## src/rtl/seven_seg_pkg.sv

```systemverilog
// Shared definitions for the two-digit seven-segment display interface:
// active-low glyph set, line polarities, digit indices and capture types.
package seven_seg_pkg;

    localparam logic [7:0] GLYPH_0 = 8'hC0;
    localparam logic [7:0] GLYPH_1 = 8'hF9;
    localparam logic [7:0] GLYPH_2 = 8'hA4;
    localparam logic [7:0] GLYPH_3 = 8'hB0;
    localparam logic [7:0] GLYPH_4 = 8'h99;
    localparam logic [7:0] GLYPH_5 = 8'h92;
    localparam logic [7:0] GLYPH_6 = 8'h82;
    localparam logic [7:0] GLYPH_7 = 8'hF8;
    localparam logic [7:0] GLYPH_8 = 8'h80;
    localparam logic [7:0] GLYPH_9 = 8'h90;
    localparam logic [7:0] GLYPH_A = 8'h88;
    localparam logic [7:0] GLYPH_B = 8'h83;
    localparam logic [7:0] GLYPH_C = 8'hC6;
    localparam logic [7:0] GLYPH_D = 8'hA1;
    localparam logic [7:0] GLYPH_E = 8'h86;
    localparam logic [7:0] GLYPH_F = 8'h8E;

    // Segment and enable lines are both active-low.
    localparam logic       SEG_ON    = 1'b0;
    localparam logic       SEG_OFF   = 1'b1;
    localparam logic [1:0] EN_SEL_LO = 2'b10;
    localparam logic [1:0] EN_SEL_HI = 2'b01;
    localparam logic [1:0] EN_BLANK  = 2'b11;

    localparam logic DIGIT_LO = 1'b0;
    localparam logic DIGIT_HI = 1'b1;

    typedef enum logic [1:0] {
        ST_SCAN   = 2'd0,
        ST_SETTLE = 2'd1,
        ST_HOLD   = 2'd2
    } scan_state_t;

    typedef struct packed {
        logic [3:0] hi_nib;
        logic [3:0] lo_nib;
        logic       hi_dp;
        logic       lo_dp;
    } frame_t;

    function automatic logic [7:0] glyph_of(input logic [3:0] nib);
        case (nib)
            4'h0:    glyph_of = GLYPH_0;
            4'h1:    glyph_of = GLYPH_1;
            4'h2:    glyph_of = GLYPH_2;
            4'h3:    glyph_of = GLYPH_3;
            4'h4:    glyph_of = GLYPH_4;
            4'h5:    glyph_of = GLYPH_5;
            4'h6:    glyph_of = GLYPH_6;
            4'h7:    glyph_of = GLYPH_7;
            4'h8:    glyph_of = GLYPH_8;
            4'h9:    glyph_of = GLYPH_9;
            4'hA:    glyph_of = GLYPH_A;
            4'hB:    glyph_of = GLYPH_B;
            4'hC:    glyph_of = GLYPH_C;
            4'hD:    glyph_of = GLYPH_D;
            4'hE:    glyph_of = GLYPH_E;
            default: glyph_of = GLYPH_F;
        endcase
    endfunction

endpackage

```

## src/rtl/seven_seg_glyph_decode.sv

```systemverilog
// Combinational reverse lookup of a 7-segment pattern (dp excluded) to a
// hex nibble; ok is low when the pattern is not one of the sixteen glyphs.
module seven_seg_glyph_decode
    import seven_seg_pkg::*;
(
    input  logic [6:0] pattern,
    output logic       ok,
    output logic [3:0] nibble
);

    logic [7:0] glyph;

    // dp is forced off on both sides so only segments a..g take part.
    always_comb begin
        ok     = 1'b0;
        nibble = 4'h0;
        glyph  = 8'h00;
        for (int i = 0; i < 16; i++) begin
            glyph = glyph_of(4'(i));
            if (!ok && ((glyph | 8'h80) == {1'b1, pattern})) begin
                ok     = 1'b1;
                nibble = 4'(i);
            end
        end
    end

endmodule

```

## src/rtl/seven_seg_capture.sv

```systemverilog
// Receive end of the multiplexed two-digit display: settles each digit,
// assembles frames, and publishes a value after repeated identical frames.
module seven_seg_capture
    import seven_seg_pkg::*;
#(
    parameter int SETTLE_CYCLES  = 4,
    parameter int MATCH_FRAMES   = 2,
    parameter int TIMEOUT_CYCLES = 65535
) (
    input  logic       clk,
    input  logic       rst,
    input  logic [7:0] segments,
    input  logic [1:0] enable,
    output logic [7:0] value,
    output logic [1:0] dp,
    output logic       valid,
    output logic       locked,
    output logic       glyph_err,
    output logic       stale
);

    localparam int              TW           = $clog2(TIMEOUT_CYCLES + 1);
    localparam logic [7:0]      SETTLE_N     = 8'(SETTLE_CYCLES);
    localparam logic [3:0]      MATCH_N      = 4'(MATCH_FRAMES);
    localparam logic [TW-1:0]   TIMEOUT_N    = TW'(TIMEOUT_CYCLES);
    localparam logic [TW-1:0]   TIMEOUT_LAST = TW'(TIMEOUT_CYCLES - 1);

    logic [7:0]  r_seg;
    logic [1:0]  r_en;
    logic        sel_any;
    logic        sel_digit;

    scan_state_t state;
    scan_state_t state_n;
    logic [7:0]  settle_cnt;
    logic [7:0]  settle_n;
    logic        cap_digit;
    logic        cap_digit_n;
    logic [7:0]  cap_pat;
    logic [7:0]  cap_pat_n;
    logic        restart;
    logic        latch;

    logic        dec_ok;
    logic [3:0]  dec_nib;
    logic        lat_dp;

    frame_t      part;
    logic        have_lo;
    logic        have_hi;
    frame_t      new_frame;
    frame_t      prev_frame;
    logic        prev_ok;
    logic        frame_done;
    logic        same_frame;
    logic [3:0]  match_cnt;
    logic [3:0]  match_next;
    logic        publish;
    logic [TW-1:0] tmo_cnt;

    always_ff @(posedge clk) begin
        if (rst) begin
            r_seg <= {8{SEG_OFF}};
            r_en  <= EN_BLANK;
        end else begin
            r_seg <= segments;
            r_en  <= enable;
        end
    end

    // Blank (both high) and illegal (both low) enables select no digit.
    always_comb begin
        sel_any   = 1'b0;
        sel_digit = DIGIT_LO;
        if (r_en == EN_SEL_LO) begin
            sel_any = 1'b1;
        end else if (r_en == EN_SEL_HI) begin
            sel_any   = 1'b1;
            sel_digit = DIGIT_HI;
        end
    end

    always_ff @(posedge clk) begin
        if (rst) begin
            state      <= ST_SCAN;
            settle_cnt <= 8'd0;
            cap_digit  <= DIGIT_LO;
            cap_pat    <= {8{SEG_OFF}};
        end else begin
            state      <= state_n;
            settle_cnt <= settle_n;
            cap_digit  <= cap_digit_n;
            cap_pat    <= cap_pat_n;
        end
    end

    // Any leave from SETTLE or HOLD that still sees a selected digit starts
    // a fresh capture in that same cycle, so no cycle of the dwell is lost.
    always_comb begin
        state_n     = state;
        settle_n    = settle_cnt;
        cap_digit_n = cap_digit;
        cap_pat_n   = cap_pat;
        restart     = 1'b0;
        latch       = 1'b0;
        case (state)
            ST_SCAN: begin
                restart = sel_any;
            end
            ST_SETTLE: begin
                if (!sel_any || (sel_digit != cap_digit) || (r_seg != cap_pat)) begin
                    restart = sel_any;
                    state_n = ST_SCAN;
                end else if (settle_cnt >= SETTLE_N) begin
                    latch   = 1'b1;
                    state_n = ST_HOLD;
                end else begin
                    settle_n = settle_cnt + 8'd1;
                end
            end
            ST_HOLD: begin
                if (!sel_any || (sel_digit != cap_digit)) begin
                    restart = sel_any;
                    state_n = ST_SCAN;
                end
            end
            default: begin
                state_n = ST_SCAN;
            end
        endcase
        if (restart) begin
            state_n     = ST_SETTLE;
            settle_n    = 8'd1;
            cap_digit_n = sel_digit;
            cap_pat_n   = r_seg;
        end
    end

    seven_seg_glyph_decode u_decode (
        .pattern (cap_pat[6:0]),
        .ok      (dec_ok),
        .nibble  (dec_nib)
    );

    assign lat_dp = (cap_pat[7] == SEG_ON);

    always_comb begin
        new_frame = part;
        if (cap_digit == DIGIT_HI) begin
            new_frame.hi_nib = dec_nib;
            new_frame.hi_dp  = lat_dp;
        end else begin
            new_frame.lo_nib = dec_nib;
            new_frame.lo_dp  = lat_dp;
        end
    end

    assign frame_done = latch && dec_ok && ((cap_digit == DIGIT_HI) ? have_lo : have_hi);
    assign same_frame = prev_ok && (new_frame == prev_frame);

    always_comb begin
        match_next = 4'd1;
        if (same_frame) begin
            match_next = (match_cnt >= MATCH_N) ? match_cnt : match_cnt + 4'd1;
        end
    end

    // Publish only on the frame that brings the run up to the threshold.
    assign publish = frame_done && (match_next == MATCH_N)
                     && !(same_frame && (match_cnt == MATCH_N));

    always_ff @(posedge clk) begin
        if (rst) begin
            part       <= '0;
            have_lo    <= 1'b0;
            have_hi    <= 1'b0;
            prev_frame <= '0;
            prev_ok    <= 1'b0;
            match_cnt  <= 4'd0;
            tmo_cnt    <= '0;
            value      <= 8'h00;
            dp         <= 2'b00;
            valid      <= 1'b0;
            locked     <= 1'b0;
            glyph_err  <= 1'b0;
            stale      <= 1'b0;
        end else begin
            valid     <= 1'b0;
            glyph_err <= 1'b0;
            if (latch) begin
                tmo_cnt <= '0;
                stale   <= 1'b0;
                if (!dec_ok) begin
                    glyph_err <= 1'b1;
                    have_lo   <= 1'b0;
                    have_hi   <= 1'b0;
                    match_cnt <= 4'd0;
                    locked    <= 1'b0;
                end else if (frame_done) begin
                    have_lo    <= 1'b0;
                    have_hi    <= 1'b0;
                    prev_frame <= new_frame;
                    prev_ok    <= 1'b1;
                    match_cnt  <= match_next;
                    if (!same_frame) begin
                        locked <= 1'b0;
                    end
                    if (publish) begin
                        value  <= {new_frame.hi_nib, new_frame.lo_nib};
                        dp     <= {new_frame.hi_dp, new_frame.lo_dp};
                        valid  <= 1'b1;
                        locked <= 1'b1;
                    end
                end else begin
                    part <= new_frame;
                    if (cap_digit == DIGIT_HI) begin
                        have_hi <= 1'b1;
                    end else begin
                        have_lo <= 1'b1;
                    end
                end
            end else if (tmo_cnt != TIMEOUT_N) begin
                tmo_cnt <= tmo_cnt + TW'(1);
                // A stalled scan forces a full re-acquisition afterwards.
                if (tmo_cnt == TIMEOUT_LAST) begin
                    stale     <= 1'b1;
                    locked    <= 1'b0;
                    match_cnt <= 4'd0;
                    prev_ok   <= 1'b0;
                end
            end
        end
    end

endmodule

```

## config.mk

```make
export PLATFORM = asap7
export DESIGN_NAME = seven_seg_capture
export DESIGN_NICKNAME = d
export VERILOG_FILES = /design/src/rtl/seven_seg_pkg.sv /design/src/rtl/seven_seg_glyph_decode.sv /design/src/rtl/seven_seg_capture.sv
export SDC_FILE = /design/constraint.sdc
export NUM_CORES = 1
export LEC_CHECK = 0
export BUFFER_PORTS_ARGS = -buffer_cell BUFx2_ASAP7_75t_R
export CORE_MARGIN = 1.2
export CORE_UTILIZATION = 62
export CORNER = BC
export DETAILED_ROUTE_END_ITERATION = 8
export MAX_ROUTING_LAYER = M5
export PLACE_DENSITY = 0.94
export SETUP_SLACK_MARGIN = 2.0
export SYNTH_ARGS = -nofsm -noshare
export SYNTH_HDL_FRONTEND = slang
export SYNTH_SLANG_ARGS = --single-unit
```

## constraint.sdc

```tcl
# times in ps, capacitances in fF
create_clock -name clk -period 320 [get_ports clk]
set_clock_uncertainty 20 [all_clocks]
set_input_delay 64 -clock clk [delete_from_list [all_inputs] [get_ports clk]]
set_output_delay 64 -clock clk [all_outputs]
set_load 5 [all_outputs]
```

After elaboration in Yosys (flattened, before gate mapping)
Cells that the tools add are included.
{ "totals": {"regBits": 86, "in_bits": 12, "out_inout_bits": 14, "elab_cells": 219} }
{ "op_classes": {"add_sub_neg": 3, "magnitude_cmp": 2, "eq_ne": 39, "muxes": 79, "bitwise_logic": 7, "n_reduce_logical": 62} }
{ "op_table": {"columns": ["operator", "n"], "rows": [
  ["4-bit 2-to-1 mux", 17],
  ["1-bit 2-to-1 mux", 51],
  ["7-bit == test (first input constant)", 4],
  ["5-bit by 7-bit == test with 1-bit output (first input constant)", 3],
  ["6-bit by 7-bit == test with 1-bit output (first input constant)", 3],
  ["1-bit logical AND", 21],
  ["3-bit AND reduction", 7],
  ["1-bit logical NOT", 17],
  ["16-bit by 1-bit adder with 16-bit output (second input constant)", 1],
  ["16-bit == test (second input constant)", 1],
  ["16-bit != test (second input constant)", 1],
  ["2-bit by 7-bit == test with 1-bit output (first input constant)", 2],
  ["4-bit by 7-bit == test with 1-bit output (first input constant)", 2],
  ["3-bit 2-to-1 mux", 4],
  ["4-bit AND reduction", 3],
  ["10-bit == test", 1],
  ["2-bit 2-to-1 mux", 5],
  ["3-bit by 2-bit != test with 1-bit output (second input constant)", 3],
  ["8-bit by 1-bit adder with 8-bit output (second input constant)", 1],
  ["4-bit by 2-bit == test with 1-bit output (second input constant)", 2],
  ["8-bit by 3-bit >= comparator with 1-bit output (second input constant)", 1],
  ["2-bit != test (second input constant)", 4],
  ["8-bit != test", 1],
  ["3-bit by 7-bit == test with 1-bit output (first input constant)", 1],
  ["19 further kinds", 36]
]} }

Logic depth before layout (Yosys ltp)
Gate-level depths: netlist of the first run.
{ "logic_depth": {"depth_word": 58, "ltp_mapped": 11} }

By module
From an unflattened synthesis of the first run, not the netlist that was laid out.
{ "hier_totals": {"cells_unflattened": 551, "area_unflattened_um2": 69.605} }
{ "by_module_without_submodules": {"columns": ["mod", "instances", "cells_per_inst", "area_each_um2", "seq_area_each_um2"], "rows": [
  ["seven_seg_capture", 1, 492, 64.152, 25.078],
  ["seven_seg_glyph_decode", 1, 59, 5.453, 0.000]
]} }

Least setup slack after synthesis of the first run
No wires, ideal clock.
{ "synth_timing": {"path_type": "register to register", "start": "register cap_pat[0]", "end": "register dp[0]", "setup_ps": 15.2, "t_arrival_ps": 270.5, "t_required_ps": 284.8, "setup_slack_ps": 14.2, "stages_incl_launch_ff": 10, "synth_period_minus_slack_ps": 305.8, "path_cell_list": "DFFHQNx1 > BUFx2 > AND4x1 > AO21x1 > OR5x1 > AND5x1 > AND5x2 > BUFx3 > AO21x1 > OA211x2"} }
{ "synth_via": {"elab_chain_len": 55, "elab_cells_between_ends": 94, "cone_classes": "eq/ne: 18; mux: 36; reduce/logical: 40"} }
{ "synth_lines": {"columns": ["element", "line", "text"], "rows": [
  ["start: declaration", "seven_seg_capture.sv:39", "logic [7:0] cap_pat;"],
  ["start signal: assignment", "seven_seg_capture.sv:88", "cap_pat <= {8{SEG_OFF}};"],
  ["start signal: assignment", "seven_seg_capture.sv:93", "cap_pat <= cap_pat_n;"],
  ["7-bit == test", "seven_seg_glyph_decode.sv:20", "if (!ok && ((glyph | 8'h80) == {1'b1, pattern})) begin"],
  ["1-bit 2-to-1 mux", "seven_seg_glyph_decode.sv:20", null],
  ["1-bit logical NOT", "seven_seg_glyph_decode.sv:20", null],
  ["1-bit logical AND", "seven_seg_glyph_decode.sv:20", null],
  ["1-bit 2-to-1 mux", "seven_seg_glyph_decode.sv:20", null],
  ["1-bit logical NOT", "seven_seg_glyph_decode.sv:20", null],
  ["1-bit logical AND", "seven_seg_glyph_decode.sv:20", null],
  ["1-bit 2-to-1 mux", "seven_seg_glyph_decode.sv:20", null],
  ["(+39 left out)", null, null],
  ["4-bit 2-to-1 mux", "seven_seg_capture.sv:149", "if (cap_digit == DIGIT_HI) begin"],
  ["10-bit == test", "seven_seg_capture.sv:159", "assign same_frame = prev_ok && (new_frame == prev_frame);"],
  ["1-bit logical AND", "seven_seg_capture.sv:159", null],
  ["4-bit 2-to-1 mux", "seven_seg_capture.sv:163", "if (same_frame) begin"],
  ["4-bit by 2-bit == test with 1-bit output", "seven_seg_capture.sv:169", "assign publish = frame_done && (match_next == MATCH_N)"],
  ["1-bit logical AND", "seven_seg_capture.sv:169", null],
  ["1-bit logical AND", "seven_seg_capture.sv:170", "&& !(same_frame && (match_cnt == MATCH_N));"],
  ["4-bit AND reduction (no source line) (*)", null, null],
  ["end signal: assignment", "seven_seg_capture.sv:210", "dp <= {new_frame.hi_dp, new_frame.lo_dp};"],
  ["end: declaration", "seven_seg_capture.sv:15", "output logic [1:0] dp,"]
]} }
Mark *: on every way between the ends. The rest lies on a longest branch, timed or not.
A chain may end at the register's enable or synchronous reset.

Final worst setup path of the first run
{ "layout_timing": {"start": "register cap_pat[6]", "end": "register dp[0]"} }
The elaborated chain is that of the path after synthesis.

==> run_results.csv, run 1 <==
group,metric,value,unit
status,status,"completed",
timing,setup_viol,0,
yosys,syn-instance-count,535,
timing,final.setup.tns,0,ps
timing,period_share,97.3,%
placement,port_buffers,25,
yosys,synthArstFlopShare,0,%
yosys,synth_flop_cell,"DFFHQNx1",
yosys,syn_area,70.7,µm²
grt,grt_max_degree,27,
yosys,synthAdderAreaFrac,0,%
critical_path,reg2reg_depth,8,
yosys,seq_area_frac_synth,35.5,%
floorplan,num_io_pins,26,
yosys,synth_comb_area_leader,"simple AND/OR/NAND/NOR gates",
timing,setup_slack,8.62,ps
layout,final_common_cell,"DFFHQNx1",
clock_network,clk_path_buf_depth,2,
power,p_int,0.613,mW
clock_network,clk_pin_slew,30,ps
floorplan,dieArea,171,µm²
detailed_routing,drtIter0Drc,152,
power,swShare,24.4,%
critical_path,slowest_stage,"DFFHQNx2",
timing,finalCriticalPeriod,311,ps
detailed_routing,wirelength,1.29,mm
grt,busiest_layer,"M2",
timing,relSlewSlack,77.9,%
grt,use_m4,2.49,%
layout,drive_above_1_share,37.5,%
yosys,synth_compound_area_share,22.9,%
power,switching_power,0.198,mW
placement,place_area,74.2,µm²
placement,routabilityCongestion,0.698,
clock_network,cts_made_buffers,9,
placement,dp.cells,632,
yosys,ys_types,45,
layout,regArea,25.2,µm²
yosys,synth_xor_area_share,5.90,%
floorplan,core,109,µm²
layout,postLayoutCoreUtil,71.1,%
critical_path,start_kind,"flop",
layout,diodes,0,
hold_path,hp-class,"in2reg",
floorplan,die_y,13.1,µm
timing,hold_viol_final,0,
timing,slew_viol_final,0,
critical_path,cp-end-kind,"flop",
yosys,avgSynthCellArea,0.132,µm²
placement,post-place-ws,-5.63,ps
timing,max_slew.worst_pin.slew,70.9,ps
critical_path,crit_required,341,ps
grt,gr-total-overflow,0,
clock_network,cts_root_buf,"BUFx2",
critical_path,path_max_fanout,14,
timing,rsz0062_at_grt,"false",
grt,grt_pass1_wl,2.11,mm
clock_network,cts_tree,"built",
yosys,yosys.area_share.simple,28.7,%
hold_path,holdCritStartpoint,"segments[4]",
power,clkPwrFrac,37.9,%
power,vdd_ir_drop_max,5.18,mV
grt,m2_usage,20.8,%
critical_path,cp_common_cell,"AND5x1",
power,powerDensity,10500,nW/µm²
floorplan,die_w,13.1,µm
critical_path,critPathMaxStageDelay,58,ps
layout,nets,585,
layout,final_area,77.3,µm²
hold_path,holdPathStages,2,
yosys,ys_seq_elements,86,
placement,hpwl,993,µm
critical_path,critPathLaunch,"cap_pat[6]$_SDFFE_PP1P_",
critical_path,critPathKind,"reg2reg",
yosys,synth_nets,547,
grt,grt.total_usage,12.5,%
grt,grt_pass1_vias,4570,
detailed_routing,drc,0,
floorplan,rows,38,
layout,layout_common_cells,"DFFHQNx1, INVx1, NAND2x1",
job,max_cap_violations,0,
critical_path,r2r-start,"cap_pat[6]$_SDFFE_PP1P_",
detailed_routing,vias,4959,
detailed_routing,dr.pass1.iters,4,
power,p_leak,53.6,nW
detailed_routing,wire_per_inst,1.97,µm
floorplan,start_util,65.1,%
grt,use_m3,20.4,%
yosys,synth_warnings,1,
detailed_routing,vias_per_cell,7.58,
critical_path,path_cells,"AND3x4 > AND5x1 > OR5x1 > OR3x1 > AND5x1 > AND5x2 > NAND2x2 > OA211x2",
power,seq_power_share,51.6,%
critical_path,arrival,333,ps
layout,fillerInstances,511,
layout,areaGrowthSynthToFinish,9.35,%
power,power.share.combinational,10.5,%
clock_network,htree_levels,3,
clock_network,cts_sinks,86,
layout,multi_input_area,40.7,µm²
detailed_routing,postRouteAntennaNets,0,
layout,final_cells,654,
timing,fmax,3.21,GHz
clock_network,clock_latency,51,ps
-- power by group through the flow --
stage                     sequential [mW]  combinational [mW]  clock, mW
after floorplan                     0.431              0.0763          0
after global placement              0.434              0.0814          0
after detailed placement            0.434              0.0826          0
after CTS                           0.419              0.0830      0.309
after global routing                0.419              0.0888      0.323
final                               0.418              0.0854      0.307
-- repair_timing --
action	in CTS	in global routing
hold buffers	0	3
setup buffers	0	3
hold endpoints to repair	0	3
setup endpoints to repair	9	14
gates resized for setup	5	2
-- layer usage --
metal	wire length (µm)	vias up
M7	0	-
M6	0	0
M5	23	0
M4	132	24
M3	672	316
M2	459	2645
M1	-	1974
-- worst paths after layout --
| check | endpoint | slack, ps |
|---|---|---|
| max reg2reg | dp[0]$_SDFFE_PP0P_ | 9 |
| min | r_seg[4]$_SDFF_PP1_ | 5 |
| min reg2reg | stale$_SDFFE_PP0P_ | 18 |
| max | dp[0]$_SDFFE_PP0P_ | 9 |
-- synth_stat cells, types with 5 or more instances --
library cell	number	area [µm²]
BUFx6f	6	0.875
XOR2x2	14	2.25
AND5x1	7	0.816
AND2x2	22	1.92
OAI21x1	5	0.583
AOI211x1	6	1.05
DFFHQNx1	86	25.1
NAND2x1	52	4.55
AND4x1	18	1.84
OA211x2	35	4.08
XNOR2x2	12	1.92
AO31x2	5	1.17
AO21x1	39	3.41
OR3x1	16	1.40
OR4x1	6	0.612
AOI21x1	8	0.933
OR2x2	18	1.57
NOR2x1	19	1.66
OR5x1	10	1.17
INVx1	53	2.32
BUFx2	15	1.09
OA21x2	18	1.84
AND3x1	25	2.19
-- stage by stage --
| stage | total power [mW] | hold slack, ps |
|---|---|---|
| floorplan | 0.508 | 15.1 |
| global placement | 0.515 | 16.3 |
| detailed placement | 0.517 | 16.7 |
| CTS | 0.810 | 1.84 |
| global route | 0.831 | 0.187 |
| finish | 0.811 | 4.82 |
-- cells by family after synthesis --
kind of cell,Yosys count
AOI/OAI and AO/OA,135
xor gates and xnor gates,26
buffers and inverters,80
DFF,86
and+or+nand+nor,208
-- critical path: cells and delay by family, from the launching register on --
| kind | cells | cell delay [ps] |
|---|---|---|
| simple gates | 7 | 194 |
| flops | 1 | 58 |
| compound gates | 1 | 24 |
-- flip-flops by register name, summed over array words and instances, names as in the netlist --
name / flops
cap_digit: 1
cap_pat: 8
dp: 2
glyph_err: 1
have_hi: 1
have_lo: 1
locked: 1
match_cnt: 4
part: 10
prev_frame: 10
prev_ok: 1
r_en: 2
r_seg: 8
settle_cnt: 8
stale: 1
state: 2
tmo_cnt: 16
valid: 1
value: 8
-- cell type report --
cell class / instances / area share (%)
Clock buffer: 15 / 2.68
Timing Repair Buffer: 54 / 5.81
Clock inverter: 1 / 0.415
Multi-Input combinational cell: 369 / 52.7
Sequential cell: 86 / 32.6
Tap cell: 76 / 2.87
Inverter: 53 / 3.00
Power figures use the tool's default switching activity.
==> run 2, diff against run 1 <==
==> constraint.sdc (replaced) <==
# times in ps, capacitances in fF
create_clock -name clk -period 320 [get_ports clk]
set_clock_uncertainty 20 [all_clocks]
set_input_delay 16 -clock clk [delete_from_list [all_inputs] [get_ports clk]]
set_output_delay 16 -clock clk [all_outputs]
set_load 5 [all_outputs]
==> run_results.csv, run 2 (synthesis results as in run 1) <==
group,metric,value,unit
timing,hold_viol_final,0,
layout,diodes,0,
layout,nets,634,
critical_path,path_max_fanout,10,
clock_network,cts_sinks,86,
clock_network,cts_made_buffers,9,
layout,top_register,"tmo_cnt",
detailed_routing,drtIter0Drc,103,
placement,post-place-ws,-0.0543,ps
timing,fmax,3.19,GHz
power,vdd_ir_drop_max,7.47,mV
placement,port_buffers,25,
power,p_leak,56.0,nW
power,clkPwrFrac,33.5,%
layout,layout_common_cells,"DFFHQNx1, BUFx2, INVx1",
status,status,"completed",
floorplan,core,109,µm²
grt,grt_pass1_vias,4810,
placement,routabilityCongestion,0.711,
timing,finalCriticalPeriod,314,ps
clock_network,cts_tree,"built",
critical_path,crit_required,351,ps
power,p_int,0.574,mW
power,swShare,26.3,%
timing,fin_hold_ws,3.28,ps
layout,top_regs,"tmo_cnt (16), part (10), prev_frame (10)",
detailed_routing,wire_per_inst,1.96,µm
critical_path,arrival,344,ps
floorplan,start_util,65.1,%
floorplan,die_w,13.1,µm
timing,setup_slack,6.47,ps
grt,grt_max_degree,36,
timing,rsz0062_at_grt,"false",
clock_network,htree_levels,3,
critical_path,start_kind,"flop",
floorplan,die_y,13.1,µm
grt,gr-total-overflow,0,
detailed_routing,vias,5189,
clock_network,cts_root_buf,"BUFx2",
timing,slew_viol_final,0,
timing,setup_viol,0,
job,max_cap_violations,0,
layout,largest_reg_flops,16,
timing,max_slew.worst_pin.slew,73.6,ps
power,seq_power_share,53.7,%
placement,hpwl,955,µm
grt,grt_pass1_wl,2.19,mm
timing,relSlewSlack,77.0,%
floorplan,dieArea,171,µm²
floorplan,rows,38,
critical_path,cp-end-kind,"flop",
clock_network,clk_path_buf_depth,2,
layout,final_common_cell,"DFFHQNx1",
detailed_routing,dr.pass1.iters,4,
hold_path,hp-class,"in2reg",
floorplan,num_io_pins,26,
detailed_routing,vias_per_cell,7.38,
power,powerDensity,9680,nW/µm²
layout,areaGrowthSynthToFinish,13.8,%
detailed_routing,drc,0,
critical_path,critPathKind,"reg2reg",
power,power.total,0.778,mW
clock_network,clk_pin_slew,32,ps
detailed_routing,wirelength,1.38,mm
layout,drive_above_1_share,43.1,%
placement,dp.cells,628,
grt,grt.total_usage,12.9,%
detailed_routing,postRouteAntennaNets,0,
power,switching_power,0.204,mW
layout,final_cells,703,
timing,period_share,98.0,%
timing,final.setup.tns,0,ps
power,power.share.combinational,12.7,%
clock_network,clock_latency,51,ps
-- run 2: cell count changes in the layout (fill, tap and decap cells not counted), sizes merged --
cell and change:
INV +4, BUF +46, CKINVDC -1
-- run 2: final cells by class --
type	instances	area, µm²
Multi-Input combinational cell	369	40.7
Fill cell	489	28.2
Sequential cell	86	25.2
Timing Repair Buffer	103	8.25
Inverter	53	2.33
Tap cell	76	2.22
Clock buffer	12	1.44
Clock inverter	4	0.292
-- run 2: metrics by stage --
step | instance area (µm²) | utilization (%)
after floorplan | 70.7 | -
after global placement | 73.9 | 68.0
after detailed placement | 73.9 | 68.0
after CTS | 78.8 | 72.6
after global routing | 80.4 | 74.1
final | 80.4 | 74.1
-- run 2: worst max-delay path: stages, from the launching register on --
cell and delay [ps]:
DFFHQNx2 58, AND2x2 24, AO32x1 27, AO32x1 32, OR5x1 37, AND3x4 29, AND5x2 22, BUFx4f 19
AO21x1 16, OA211x2 25
-- run 2: repair_timing --
item,4_1_cts,5_1_grt
pin swaps,0,7
setup buffers,0,16
resized for setup,3,11
setup endpoints to repair,10,22
hold endpoints to repair,24,0
hold buffers,43,0
-- run 2: routing by layer --
metal  track usage, %  wire length (µm)  share of wire [%]
M7                  -                 0                  0
M6                  -                 0                  0
M5               1.54                17                1.2
M4               3.49               140                 10
M3               22.3               740                 54
M2               20.5               482                 35
-- run 2: power by group through the flow --
stage / logic (mW) / registers, mW / clock network [mW]
3_3_place_gp: 0.0800 / 0.434 / 0
4_1_cts: 0.0929 / 0.418 / 0.261
3_5_place_dp: 0.0813 / 0.434 / 0
6_report: 0.0990 / 0.418 / 0.261
2_1_floorplan: 0.0763 / 0.431 / 0
5_1_grt: 0.102 / 0.419 / 0.274
-- run 2: final timing paths --
path                                            startpoint                         end  slack (ps)  cells after the start
worst max-delay path               cap_pat[1]$_SDFFE_PP1P_       value[2]$_SDFFE_PP0P_           6                      9
worst min-delay path                                   rst      cap_digit$_SDFFE_PP0P_           3                      5
worst max register to register     cap_pat[1]$_SDFFE_PP1P_       value[2]$_SDFFE_PP0P_           6                      9
worst min register to register  settle_cnt[6]$_SDFFE_PP0P_  settle_cnt[6]$_SDFFE_PP0P_          18                      1
==> run 3, diff against run 2 <==
Settings changed: PLACE_DENSITY 0.94 to default, PLACE_DENSITY_LB_ADDON from default to 0.05.
==> run_results.csv, run 3 (synthesis results as in run 1) <==
group,metric,value,unit
critical_path,slowest_stage,"DFFHQNx1",
grt,grt_max_degree,39,
timing,finalCriticalPeriod,312,ps
status,status,"completed",
layout,drive_above_1_share,41.2,%
clock_network,htree_levels,3,
floorplan,num_io_pins,26,
critical_path,arrival,333,ps
timing,max_slew.worst_pin.slew,68.3,ps
layout,nets,622,
timing,slew_viol_final,0,
critical_path,r2r_slack,8,ps
layout,top_regs,"tmo_cnt (16), part (10), prev_frame (10)",
floorplan,die_w,13.1,µm
clock_network,cts_root_buf,"BUFx2",
layout,top_register,"tmo_cnt",
floorplan,core,109,µm²
grt,m2_usage,22.4,%
detailed_routing,vias,5095,
placement,post-place-ws,3.67,ps
floorplan,rows,38,
clock_network,clk_pin_slew,30,ps
power,vdd_ir_drop_max,5.23,mV
timing,final.setup.tns,0,ps
grt,gr-total-overflow,0,
grt,grt.total_usage,12.6,%
grt,use_m3,20.5,%
layout,areaGrowthSynthToFinish,11.5,%
detailed_routing,dr.pass1.iters,4,
critical_path,critPathKind,"reg2reg",
timing,setup_slack,7.90,ps
timing,fmax,3.20,GHz
clock_network,clock_latency,48,ps
clock_network,cts_sinks,86,
grt,grt_pass1_wl,2.15,mm
grt,busiest_layer,"M2",
critical_path,start_kind,"flop",
detailed_routing,postRouteAntennaNets,0,
detailed_routing,drtIter0Drc,84,
placement,port_buffers,25,
floorplan,start_util,65.1,%
layout,diodes,0,
critical_path,cp_common_cell,"AO21x1",
timing,setup_viol,0,
critical_path,path_cells,"INVx1 > AND4x2 > AO21x1 > OR5x1 > AND5x1 > AND5x2 > BUFx3 > AO21x1 > OA211x2",
critical_path,path_max_fanout,7,
clock_network,cts_setup_buffers,0,
timing,relSlewSlack,78.7,%
grt,use_m4,1.87,%
clock_network,clk_path_buf_depth,2,
timing,hold_viol_final,0,
job,max_cap_violations,0,
clock_network,cts_made_buffers,9,
critical_path,crit_required,341,ps
floorplan,dieArea,171,µm²
critical_path,critPathMaxStageDelay,54,ps
layout,final_common_cell,"DFFHQNx1",
floorplan,die_y,13.1,µm
detailed_routing,wirelength,1.32,mm
clock_network,cts_tree,"built",
critical_path,cp-end-kind,"flop",
grt,grt_pass1_vias,4678,
detailed_routing,drc,0,
placement,hpwl,953,µm
timing,period_share,97.5,%
layout,largest_reg_flops,16,
power,p_leak,54.1,nW
timing,rsz0062_at_grt,"false",
placement,routabilityCongestion,0.616,
layout,layout_common_cells,"DFFHQNx1, BUFx2, INVx1",
detailed_routing,wire_per_inst,1.91,µm
hold_path,hp-class,"in2reg",
power,powerDensity,9320,nW/µm²
detailed_routing,vias_per_cell,7.38,
[run 3: power by group]
part	leakage [nW]	total (mW)	switching (mW)	internal, mW
clock network	0.968	0.221	0.139	0.0823
logic	39.4	0.0943	0.0485	0.0458
registers	13.7	0.419	0.00897	0.410
[run 3: worst paths after layout]
kind                          to                     from  depth (start not counted)
min          r_seg[2]$_SDFF_PP1_              segments[2]                          6
max           dp[1]$_SDFFE_PP0P_  cap_pat[1]$_SDFFE_PP1P_                          9
max reg2reg   dp[1]$_SDFFE_PP0P_  cap_pat[1]$_SDFFE_PP1P_                          9
min reg2reg   stale$_SDFFE_PP0P_       stale$_SDFFE_PP0P_                          1
[run 3: layout make-up]
class	instances	area [µm²]
multi-input combinational	369	40.6
fill	530	29.8
sequential	86	25.2
timing repair buffer	91	7.09
inverter	53	2.32
tap	76	2.22
clock buffer	13	1.20
clock inverter	2	0.175
[run 3: what timing repair did]
action | CTS | global route
hold buffers | 43 | 0
endpoints found under the setup margin | 0 | 19
endpoints found under the hold margin | 24 | 0
resized for setup | 0 | 7
[run 3: worst max-delay path: cells and delay by family (launching register included)]
family	cells	cell delay, ps
compound gates	3	58
simple gates	4	122
flops	1	54
buf+inv	2	47
[run 3: routing by layer]
metal / up-vias / routed length [µm]
M4: 23 / 103
M6: 0 / 0
M3: 263 / 684
M2: 2762 / 516
M1: 2047 / -
M5: 0 / 17
M7: - / 0
[run 3: through the flow]
stage,hold slack [ps],total power [mW],std cells,cell area (µm²),utilization [%]
after detailed placement,12.2,0.516,632,74.2,68.3
after floorplan,0.551,0.508,535,70.7,-
final,6.26,0.734,690,78.8,72.6
after CTS,4.63,0.734,690,78.7,72.5
after global routing,4.14,0.750,690,78.8,72.6
after global placement,12.1,0.515,632,74.2,68.3
